[src/rtl/motor_pkg.sv]
// Shared types and constants for the two-channel motor ramp controller.
// Holds the direction and channel-state enums, the bridge pin encodings and
// the default duty width.
// Build option: MOTOR_BRAKE_EN selects active braking (2'b11) instead of
// coasting (2'b00) on an idle channel.
package motor_pkg;

   localparam int unsigned DUTY_W_DEFAULT = 8;

   typedef enum logic {
      FWD = 1'b0,
      REV = 1'b1
   } dir_e;

   typedef enum logic [1:0] {
      STOP = 2'd0,
      RUN  = 2'd1,
      DEAD = 2'd2
   } state_e;

   localparam logic [1:0] PIN_FWD   = 2'b10;
   localparam logic [1:0] PIN_REV   = 2'b01;
   localparam logic [1:0] PIN_COAST = 2'b00;
   localparam logic [1:0] PIN_BRAKE = 2'b11;

`ifdef MOTOR_BRAKE_EN
   localparam logic [1:0] PIN_IDLE = PIN_BRAKE;
`else
   localparam logic [1:0] PIN_IDLE = PIN_COAST;
`endif

   // Bridge pins for one channel: only RUN drives the bridge, everything else idles.
   function automatic logic [1:0] pin_code(input state_e s, input dir_e d);
      if (s == RUN) begin
         return (d == REV) ? PIN_REV : PIN_FWD;
      end
      return PIN_IDLE;
   endfunction

endpackage

[src/rtl/motor_ramp_chan.sv]
// One motor channel: target register, STOP/RUN/DEAD state machine, duty
// register and dead-time counter.
// Ports:
//   clk, reset      clock, synchronous active-high reset
//   estop           forces duty/target to zero and the state to STOP
//   tick            shared ramp tick, one duty LSB step per tick
//   load, load_rev, load_mag   new target (sign, clamped magnitude)
//   duty            registered duty to the pwm
//   pins            registered bridge pins for this channel
//   busy            duty != |target| or dead time running
// Build option: MOTOR_BRAKE_EN (via motor_pkg) selects the idle pin code.
module motor_ramp_chan
   import motor_pkg::*;
#(
   parameter int unsigned DUTY_W      = DUTY_W_DEFAULT,
   parameter int unsigned DEAD_CYCLES = 50000
) (
   input  logic              clk,
   input  logic              reset,
   input  logic              estop,
   input  logic              tick,
   input  logic              load,
   input  logic              load_rev,
   input  logic [DUTY_W-1:0] load_mag,
   output logic [DUTY_W-1:0] duty,
   output logic [1:0]        pins,
   output logic              busy
);

   localparam int unsigned CNT_W = $clog2(DEAD_CYCLES + 1);

   state_e              state_q, state_d;
   dir_e                dir_q, dir_d;
   logic [DUTY_W-1:0]   duty_q, duty_d;
   logic [CNT_W-1:0]    cnt_q, cnt_d;
   logic                tgt_rev_q, tgt_rev_d;
   logic [DUTY_W-1:0]   tgt_mag_q, tgt_mag_d;
   logic [1:0]          pins_q, pins_d;

   logic tgt_zero;
   logic match;

   assign tgt_zero = (tgt_mag_q == '0);
   // A zero target counts as matching: the channel just ramps down to STOP.
   assign match    = tgt_zero || (tgt_rev_q == (dir_q == REV));

   always_comb begin
      state_d   = state_q;
      dir_d     = dir_q;
      duty_d    = duty_q;
      cnt_d     = cnt_q;
      tgt_rev_d = tgt_rev_q;
      tgt_mag_d = tgt_mag_q;

      unique case (state_q)
         STOP: begin
            duty_d = '0;
            if (!tgt_zero) begin
               cnt_d   = '0;
               state_d = match ? RUN : DEAD;
            end
         end
         RUN: begin
            if (tick) begin
               if (match) begin
                  if (duty_q < tgt_mag_q) begin
                     duty_d = duty_q + DUTY_W'(1);
                  end else if (duty_q > tgt_mag_q) begin
                     duty_d = duty_q - DUTY_W'(1);
                  end
                  if (tgt_zero && duty_d == '0) begin
                     state_d = STOP;
                  end
               end else begin
                  // Reversal: ramp to zero before the dead time.
                  if (duty_q != '0) begin
                     duty_d = duty_q - DUTY_W'(1);
                  end
                  if (duty_d == '0) begin
                     state_d = DEAD;
                     cnt_d   = '0;
                  end
               end
            end
         end
         DEAD: begin
            // Full dead time always elapses; the target is only read on expiry.
            if (cnt_q == CNT_W'(DEAD_CYCLES - 1)) begin
               cnt_d   = '0;
               dir_d   = tgt_rev_q ? REV : FWD;
               state_d = tgt_zero ? STOP : RUN;
            end else begin
               cnt_d = cnt_q + CNT_W'(1);
            end
         end
         default: state_d = STOP;
      endcase

      // Target loads after the step so a same-edge tick still uses the old target.
      if (load) begin
         tgt_rev_d = load_rev;
         tgt_mag_d = load_mag;
      end

      if (estop) begin
         state_d   = STOP;
         duty_d    = '0;
         cnt_d     = '0;
         tgt_rev_d = 1'b0;
         tgt_mag_d = '0;
      end

      pins_d = pin_code(state_d, dir_d);
   end

   always_ff @(posedge clk) begin
      if (reset) begin
         state_q   <= STOP;
         dir_q     <= FWD;
         duty_q    <= '0;
         cnt_q     <= '0;
         tgt_rev_q <= 1'b0;
         tgt_mag_q <= '0;
         pins_q    <= 2'b00;
      end else begin
         state_q   <= state_d;
         dir_q     <= dir_d;
         duty_q    <= duty_d;
         cnt_q     <= cnt_d;
         tgt_rev_q <= tgt_rev_d;
         tgt_mag_q <= tgt_mag_d;
         pins_q    <= pins_d;
      end
   end

   assign duty = duty_q;
   assign pins = pins_q;
   assign busy = (duty_q != tgt_mag_q) || (state_q == DEAD);

endmodule

[src/rtl/motor_ramp_ctrl.sv]
// Two-channel motor command stage: accepts signed speed commands over a
// valid/ready handshake, slews each channel's duty at one LSB per ramp tick
// and inserts a dead time on direction reversal.
// Ports:
//   clk, reset            clock, synchronous active-high reset
//   cmd_valid/cmd_ready   command handshake (ready = not in reset, no estop)
//   cmd_chan              0 = channel A, 1 = channel B
//   cmd_speed             signed target; most-negative value clamps
//   estop                 level-sensitive emergency stop
//   IN                    bridge pins, [1:0] channel A, [3:2] channel B
//   duty_a, duty_b        pwm duties; en = duty != 0; busy per channel
// Build option: MOTOR_BRAKE_EN drives 2'b11 on idle channels instead of 2'b00.
module motor_ramp_ctrl
   import motor_pkg::*;
#(
   parameter int unsigned DUTY_W      = DUTY_W_DEFAULT,
   parameter int unsigned RAMP_DIV    = 100000,
   parameter int unsigned DEAD_CYCLES = 50000
) (
   input  logic              clk,
   input  logic              reset,
   input  logic              cmd_valid,
   output logic              cmd_ready,
   input  logic              cmd_chan,
   input  logic [DUTY_W:0]   cmd_speed,
   input  logic              estop,
   output logic [3:0]        IN,
   output logic [DUTY_W-1:0] duty_a,
   output logic [DUTY_W-1:0] duty_b,
   output logic [1:0]        en,
   output logic [1:0]        busy
);

   localparam int unsigned PRE_W = (RAMP_DIV > 1) ? $clog2(RAMP_DIV) : 1;

   logic [PRE_W-1:0]  presc_q;
   logic              tick;
   logic              accept;
   logic              speed_rev;
   logic [DUTY_W:0]   speed_abs;
   logic [DUTY_W-1:0] speed_mag;
   logic [1:0]        pins_a, pins_b;
   logic              busy_a, busy_b;

   assign cmd_ready = ~reset & ~estop;
   assign accept    = cmd_valid & cmd_ready;

   // Only -2^DUTY_W overflows DUTY_W bits; saturate it to full scale.
   assign speed_rev = cmd_speed[DUTY_W];
   assign speed_abs = speed_rev ? (~cmd_speed + (DUTY_W + 1)'(1)) : cmd_speed;
   assign speed_mag = speed_abs[DUTY_W] ? '1 : speed_abs[DUTY_W-1:0];

   assign tick = (presc_q == PRE_W'(RAMP_DIV - 1));

   always_ff @(posedge clk) begin
      if (reset || tick) begin
         presc_q <= '0;
      end else begin
         presc_q <= presc_q + PRE_W'(1);
      end
   end

   motor_ramp_chan #(
      .DUTY_W      (DUTY_W),
      .DEAD_CYCLES (DEAD_CYCLES)
   ) u_chan_a (
      .clk      (clk),
      .reset    (reset),
      .estop    (estop),
      .tick     (tick),
      .load     (accept & ~cmd_chan),
      .load_rev (speed_rev),
      .load_mag (speed_mag),
      .duty     (duty_a),
      .pins     (pins_a),
      .busy     (busy_a)
   );

   motor_ramp_chan #(
      .DUTY_W      (DUTY_W),
      .DEAD_CYCLES (DEAD_CYCLES)
   ) u_chan_b (
      .clk      (clk),
      .reset    (reset),
      .estop    (estop),
      .tick     (tick),
      .load     (accept & cmd_chan),
      .load_rev (speed_rev),
      .load_mag (speed_mag),
      .duty     (duty_b),
      .pins     (pins_b),
      .busy     (busy_b)
   );

   assign IN   = {pins_b, pins_a};
   assign en   = {(duty_b != '0), (duty_a != '0)};
   assign busy = {busy_b, busy_a};

endmodule

[config.mk]
export PLATFORM = asap7
export DESIGN_NAME = motor_ramp_ctrl
export DESIGN_NICKNAME = d
export VERILOG_FILES = /design/src/rtl/motor_pkg.sv /design/src/rtl/motor_ramp_chan.sv /design/src/rtl/motor_ramp_ctrl.sv
export SDC_FILE = /design/constraint.sdc
export NUM_CORES = 1
export LEC_CHECK = 0
export CAP_MARGIN = 10
export CORE_ASPECT_RATIO = 1.5
export CORE_MARGIN = 1.2
export CORE_UTILIZATION = 50
export CORNER = TC
export DETAILED_ROUTE_END_ITERATION = 16
export DONT_BUFFER_PORTS = 1
export GPL_TIMING_DRIVEN = 1
export MAX_ROUTING_LAYER = M5
export PLACE_DENSITY = 0.68
export SYNTH_ARGS = -nofsm -noshare
export SYNTH_HDL_FRONTEND = slang
export SYNTH_SLANG_ARGS = --single-unit
[constraint.sdc]
# times in ps, capacitances in fF
create_clock -name clk -period 530 [get_ports clk]
set_clock_uncertainty 15 [all_clocks]
set_input_delay 106 -clock clk [delete_from_list [all_inputs] [get_ports clk]]
set_output_delay 106 -clock clk [all_outputs]
set_load 5 [all_outputs]
Word level (Yosys, flattened, before mapping)
Index checks and enable logic that the tools add are counted.
Widths: inputs -> output; s select.
- bits in latches: 0
- output and inout bits: 25
- input bits: 14
- RAM bits: 0
- memory bits (read-only): 0
- register bits: 93
- memories: 0
- multipliers: 0
- add/sub/neg operators: 8
- div/mod/pow operators: 0
- multiplexer cells: 70
- shift operators: 0
- order comparisons: 4
- bitwise operators: 10
- reduce and logical (&&, ||, !) cells: 28
- eq/ne operators: 21
- operators with widths (operator ; number):
    $mux 8 ; 23
    $mux 16 ; 10
    $pmux 16 s3 ; 2
    $logic_not 8->1 ; 6
    $mux 2 ; 20
    $add 16x1->16 const B ; 2
    $eq 16x16->1 const B ; 2
    $pmux 8 s2 ; 2
    $add 17x1->17 const B ; 1
    $eq 17x17->1 const B ; 1
    $add 8x1->8 const B ; 2
    $gt 8x8->1 ; 2
    $lt 8x8->1 ; 2
    $ne 8x8->1 ; 2
    $reduce_bool 8->1 ; 2
    $sub 8x1->8 const B ; 2
    $ne 2x2->1 const B ; 6
    $pmux 2 s3 ; 2
    $mux 1 ; 10
    $reduce_and 5->1 ; 2
    $add 9x1->9 const B ; 1
    $mux 9 ; 1
    $not 9->9 ; 1
    $eq 2x1->1 const B ; 4
    other kinds (12) ; 33

Depth between registers and ports, before layout
- depth after elaboration: 17
- mapped depth: 11
- gate-level depth less buffers: 8

By module
Synthesis repeated with hierarchy kept, for this count alone.
- cell total of the unflattened synthesis: 751
- area, all modules: 93.574 sq um
- by module, submodules not included (module ; area each (sq um) ; cells an instance ; instances):
    motor_ramp_chan (u_chan_a) ; 39.701 ; 326 ; 1
    motor_ramp_chan (u_chan_b) ; 38.258 ; 304 ; 1
    motor_ramp_ctrl ; 15.615 ; 121 ; 1

Worst setup path before layout
Ideal clock, no wire load.
- path type: register to register
- start: register presc_q[0]
- end: register presc_q[16]
- path buffers: 1
- slack: 111.8 ps
- stages on the path, launching flop included: 10
- library setup time: 15.0 ps
- data required time: 500.0 ps
- arrival time: 388.2 ps
- cell sequence: DFFHQNx1 > OR5x1 > BUFx3 > OR4x1 > OR3x1 > OR2x2 > OR3x1 > OR3x1 > XOR2x2 > AND2x4
- longest elaborated chain between the ends: 2
- elaborated cells on any way between the ends: 3
- classes of those cells: add/sub (1); eq/ne (1); reduce/logical (1)
- RTL lines (what ; RTL line ; RTL):
    from (decl) ; motor_ramp_ctrl.sv:36 ; logic [PRE_W-1:0] presc_q;
    from (signal assigned) ; motor_ramp_ctrl.sv:59 ; presc_q <= presc_q + PRE_W'(1);
    parallel branches: the longest is 2 deep, another holds $add 17x1->17 ; - ;
Several ways; the timed one is not identified.
A chain may end at the register's enable or synchronous reset.

Worst setup path after layout
- start: register u_chan_a.duty_q[3], in the netlist u_chan_a.duty[3]
- end: output busy[0]
- longest elaborated chain between the ends: 2
- RTL lines (what ; RTL line ; RTL):
    from (decl) ; motor_ramp_chan.sv:34 ; logic [DUTY_W-1:0] duty_q, duty_d;
    from (signal assigned) ; motor_ramp_chan.sv:128 ; duty_q <= duty_d;
    $ne 8x8->1 ; motor_ramp_chan.sv:138 ; assign busy = (duty_q != tgt_mag_q) || (state_q == DEAD);
    $logic_or 1x1->1 ; motor_ramp_chan.sv:138 ;
    to (decl) ; motor_ramp_ctrl.sv:31 ; output logic [1:0] busy
No other way between the ends.

==> impl_metrics.env <==
export IMPL_crit_family="simple AND/OR/NAND/NOR gates"
export IMPL_yosys_warnings=1
export IMPL_slowest_stage="DFFHQNx1"
export IMPL_cts_buffer_depth=2
export IMPL_drcViolationCount=0
export IMPL_hold_viol=0
export IMPL_synth_area_um2=94.8
export IMPL_max_slew_margin_rel_pct=57.8
export IMPL_layout_cells_non_filler=888
export IMPL_initial_core_util_pct=51.5
export IMPL_cp_depth=4
export IMPL_cts_htree_levels=3
export IMPL_core_rowCount=61
export IMPL_p_total_mw=0.425
export IMPL_endpoint_kind="output pin"
export IMPL_crit_required_ps=409
export IMPL_nFillCells=1000
export IMPL_ys_types=35
export IMPL_cts_root_buf="BUFx4"
export IMPL_cap_violations=0
export IMPL_p_per_area_nw_per_um2=4360
export IMPL_synth_ff_type="DFFHQNx1"
export IMPL_startpoint="u_chan_a.duty[3]"
export IMPL_worst_hold_path_type="input port to flip-flop"
export IMPL_grt_pass1_wl_um=3000
export IMPL_cts_tree="built"
export IMPL_synthesis_nets=803
export IMPL_p_leak_nw=93.3
export IMPL_die_w_um=13.6
export IMPL_fin_crit_ps=463
export IMPL_timing_fmax_mhz=2160
export IMPL_clk_transition_reported_paths_ps=30
export IMPL_pre_cts_slack_ps=89.8
export IMPL_ant_nets=0
export IMPL_status="finished, final reports clean"
export IMPL_gr_usage_m4_pct=1.88
export IMPL_first_global_vias=6273
export IMPL_rr_startpoint="presc_q[0]"
export IMPL_hold_buffers=0
export IMPL_wirelength_um=1890
export IMPL_routed_via_count=6691
export IMPL_viasPerCell=7.53
export IMPL_crit_path_start_kind="flip-flop"
export IMPL_fin_ws_ps=67.2
export IMPL_ys_ff_latch=93
export IMPL_drt_iter0_drc=132
export IMPL_cts_setup_buffers=0
export IMPL_io_buffers=0
export IMPL_final_cell_mix="DFFHQNx1, INVx1, AO21x1"
export IMPL_core_um2=184
export IMPL_ys_seq_area_share_pct=28.6
export IMPL_crit_chain="XOR2x2 > OR4x1 > NOR2x1 > NAND2x1"
export IMPL_path_buf_inv=0
export IMPL_min_from="reset"
export IMPL_worst_slew_pin_slew_ps=135
export IMPL_drive_gt1_share_pct=26.9
export IMPL_place_inst=872
export IMPL_rsz0062_at_grt="no"
export IMPL_dieArea_um2=263
export IMPL_max_vdd_ir_drop_mv=2.22
export IMPL_grt_use_m2_pct=18.3
export IMPL_cts_buffers=9
export IMPL_dp_hpwl_um=1440
export IMPL_setup_violations=0
export IMPL_avgSynthCellArea_um2=0.120
export IMPL_synthCells=789
export IMPL_wire_per_inst_um=2.12
export IMPL_maxSlewViolCount=0
export IMPL_crit_fanout=11
export IMPL_die_height_um=19.3
export IMPL_crit_arrival_ps=342
export IMPL_use_m3_pct=19.9
export IMPL_nets=775
export IMPL_grt_max_degree=33
export IMPL_place_congestion=0.573
export IMPL_cts_num_sinks=93
export IMPL_cts_resized=0
export IMPL_rr_worst_depth=8
export IMPL_first_pass_iters=4
export IMPL_n_antenna_cell=0
export IMPL_fin_crit_sh_pct=87.3
export IMPL_whs_path_depth=1
export IMPL_ioPinCount=39
export IMPL_worst_path_largest_cell_delay_ps=96
export IMPL_final_util_pct=53.0
export IMPL_clk_latency_ps=67
export IMPL_track_usage_pct=11.5
export IMPL_mostFrequentLayoutCell="DFFHQNx1"
export IMPL_grt_busiest_layer="M3"
export IMPL_syn2layout_area_growth_pct=2.98
export IMPL_overflow=0
export IMPL_crit_type="flip-flop to output pin"
export IMPL_synthArstFlopShare_pct=0
export IMPL_fin_tns_setup_ps=0
==> registers in the layout, indices dropped and copies added (netlist names), 2 cells and up <==
name / count
u_chan_a.state_q: 2
u_chan_a.duty: 8
u_chan_b.pins: 2
u_chan_a.pins: 2
u_chan_b.state_q: 2
presc_q: 17
u_chan_b.cnt_q: 16
u_chan_a.tgt_mag_q: 8
u_chan_b.duty: 8
u_chan_a.cnt_q: 16
u_chan_b.tgt_mag_q: 8
==> metrics by stage <==
stage | cell area [um2] | hold WS (ps)
2_1_floorplan | 94.8 | 43.7
3_3_place_gp | 95.6 | 48.8
3_5_place_dp | 95.6 | 48.7
4_1_cts | 97.7 | 12.5
5_1_grt | 97.7 | 9.81
6_report | 97.7 | 14.2
==> synth_stat cells, drive strengths merged (3+ instances only) <==
library cell / instances / area share [%]
AOI22: 3 / 0.46
AOI21: 26 / 3.2
AND3: 60 / 5.5
BUF: 44 / 3.4
DFFHQN: 93 / 29
AND4: 17 / 1.8
AOI211: 5 / 0.92
OR5: 9 / 1.1
OAI21: 24 / 3.0
AO21: 65 / 6.0
OR2: 27 / 2.5
OR3: 55 / 5.1
AO31: 3 / 0.74
INV: 85 / 3.9
XNOR2: 25 / 4.2
XOR2: 26 / 4.4
AO221: 4 / 0.62
AO22: 8 / 1.1
NAND3: 3 / 0.51
NAND2: 46 / 4.2
NOR3: 4 / 0.68
NOR2: 13 / 1.2
AO32: 4 / 0.49
AO211: 7 / 1.7
OA21: 45 / 4.8
OA211: 8 / 0.98
OR4: 25 / 2.7
AND2: 41 / 3.8
OAI22: 10 / 1.5
==> worst register-to-register path, stage delays in order (launching register included) <==
cell and delay, ps:
DFFHQNx1 72, OR5x1 73, OR4x1 59, OR3x1 44
OR2x2 32, OR3x1 45, OR3x1 39, XOR2x2 36
AND2x4 18
==> layout make-up <==
type / count / area [um2] / area share, %
clock inverters: 4 / 0.656 / 0.672
flip-flops and latches: 93 / 27.1 / 27.8
clock buffers: 12 / 1.44 / 1.48
repair buffers: 5 / 0.437 / 0.448
well taps: 122 / 3.56 / 3.64
multi-input cells: 567 / 60.7 / 62.2
inverters: 85 / 3.72 / 3.81
==> cells by family (layout without fill, tap and decap cells) <==
group	Yosys count	count (layout)	share of synthesized area, %
compound gates	214	214	26.0
xor+xnor	51	51	8.63
fa+ha+maj	1	1	0.138
buf+inv	129	106	7.36
flops	93	93	28.6
simple gates	301	301	29.3
==> power breakdown <==
part | leakage (nW) | internal, mW | switching (mW)
sequential | 20.4 | 0.210 | 0.00374
combinational | 70.6 | 0.0358 | 0.0427
clock | 2.38 | 0.0552 | 0.0778
==> final timing paths <==
kind | to | slack [ps]
hold / removal | u_chan_a.dir_q | 14
hold reg to reg | u_chan_a.cnt_q[7] | 48
setup reg to reg | presc_q[16] | 85
setup / recovery | busy[0] | 67
==> per-layer routing <==
layer  routed length, um  vias up
M7                     0        -
M1                     -     2698
M6                     0        0
M5                    52        0
M2                   678     3671
M3                  1030      278
M4                   120       44
Power figures use the tool's default switching activity.
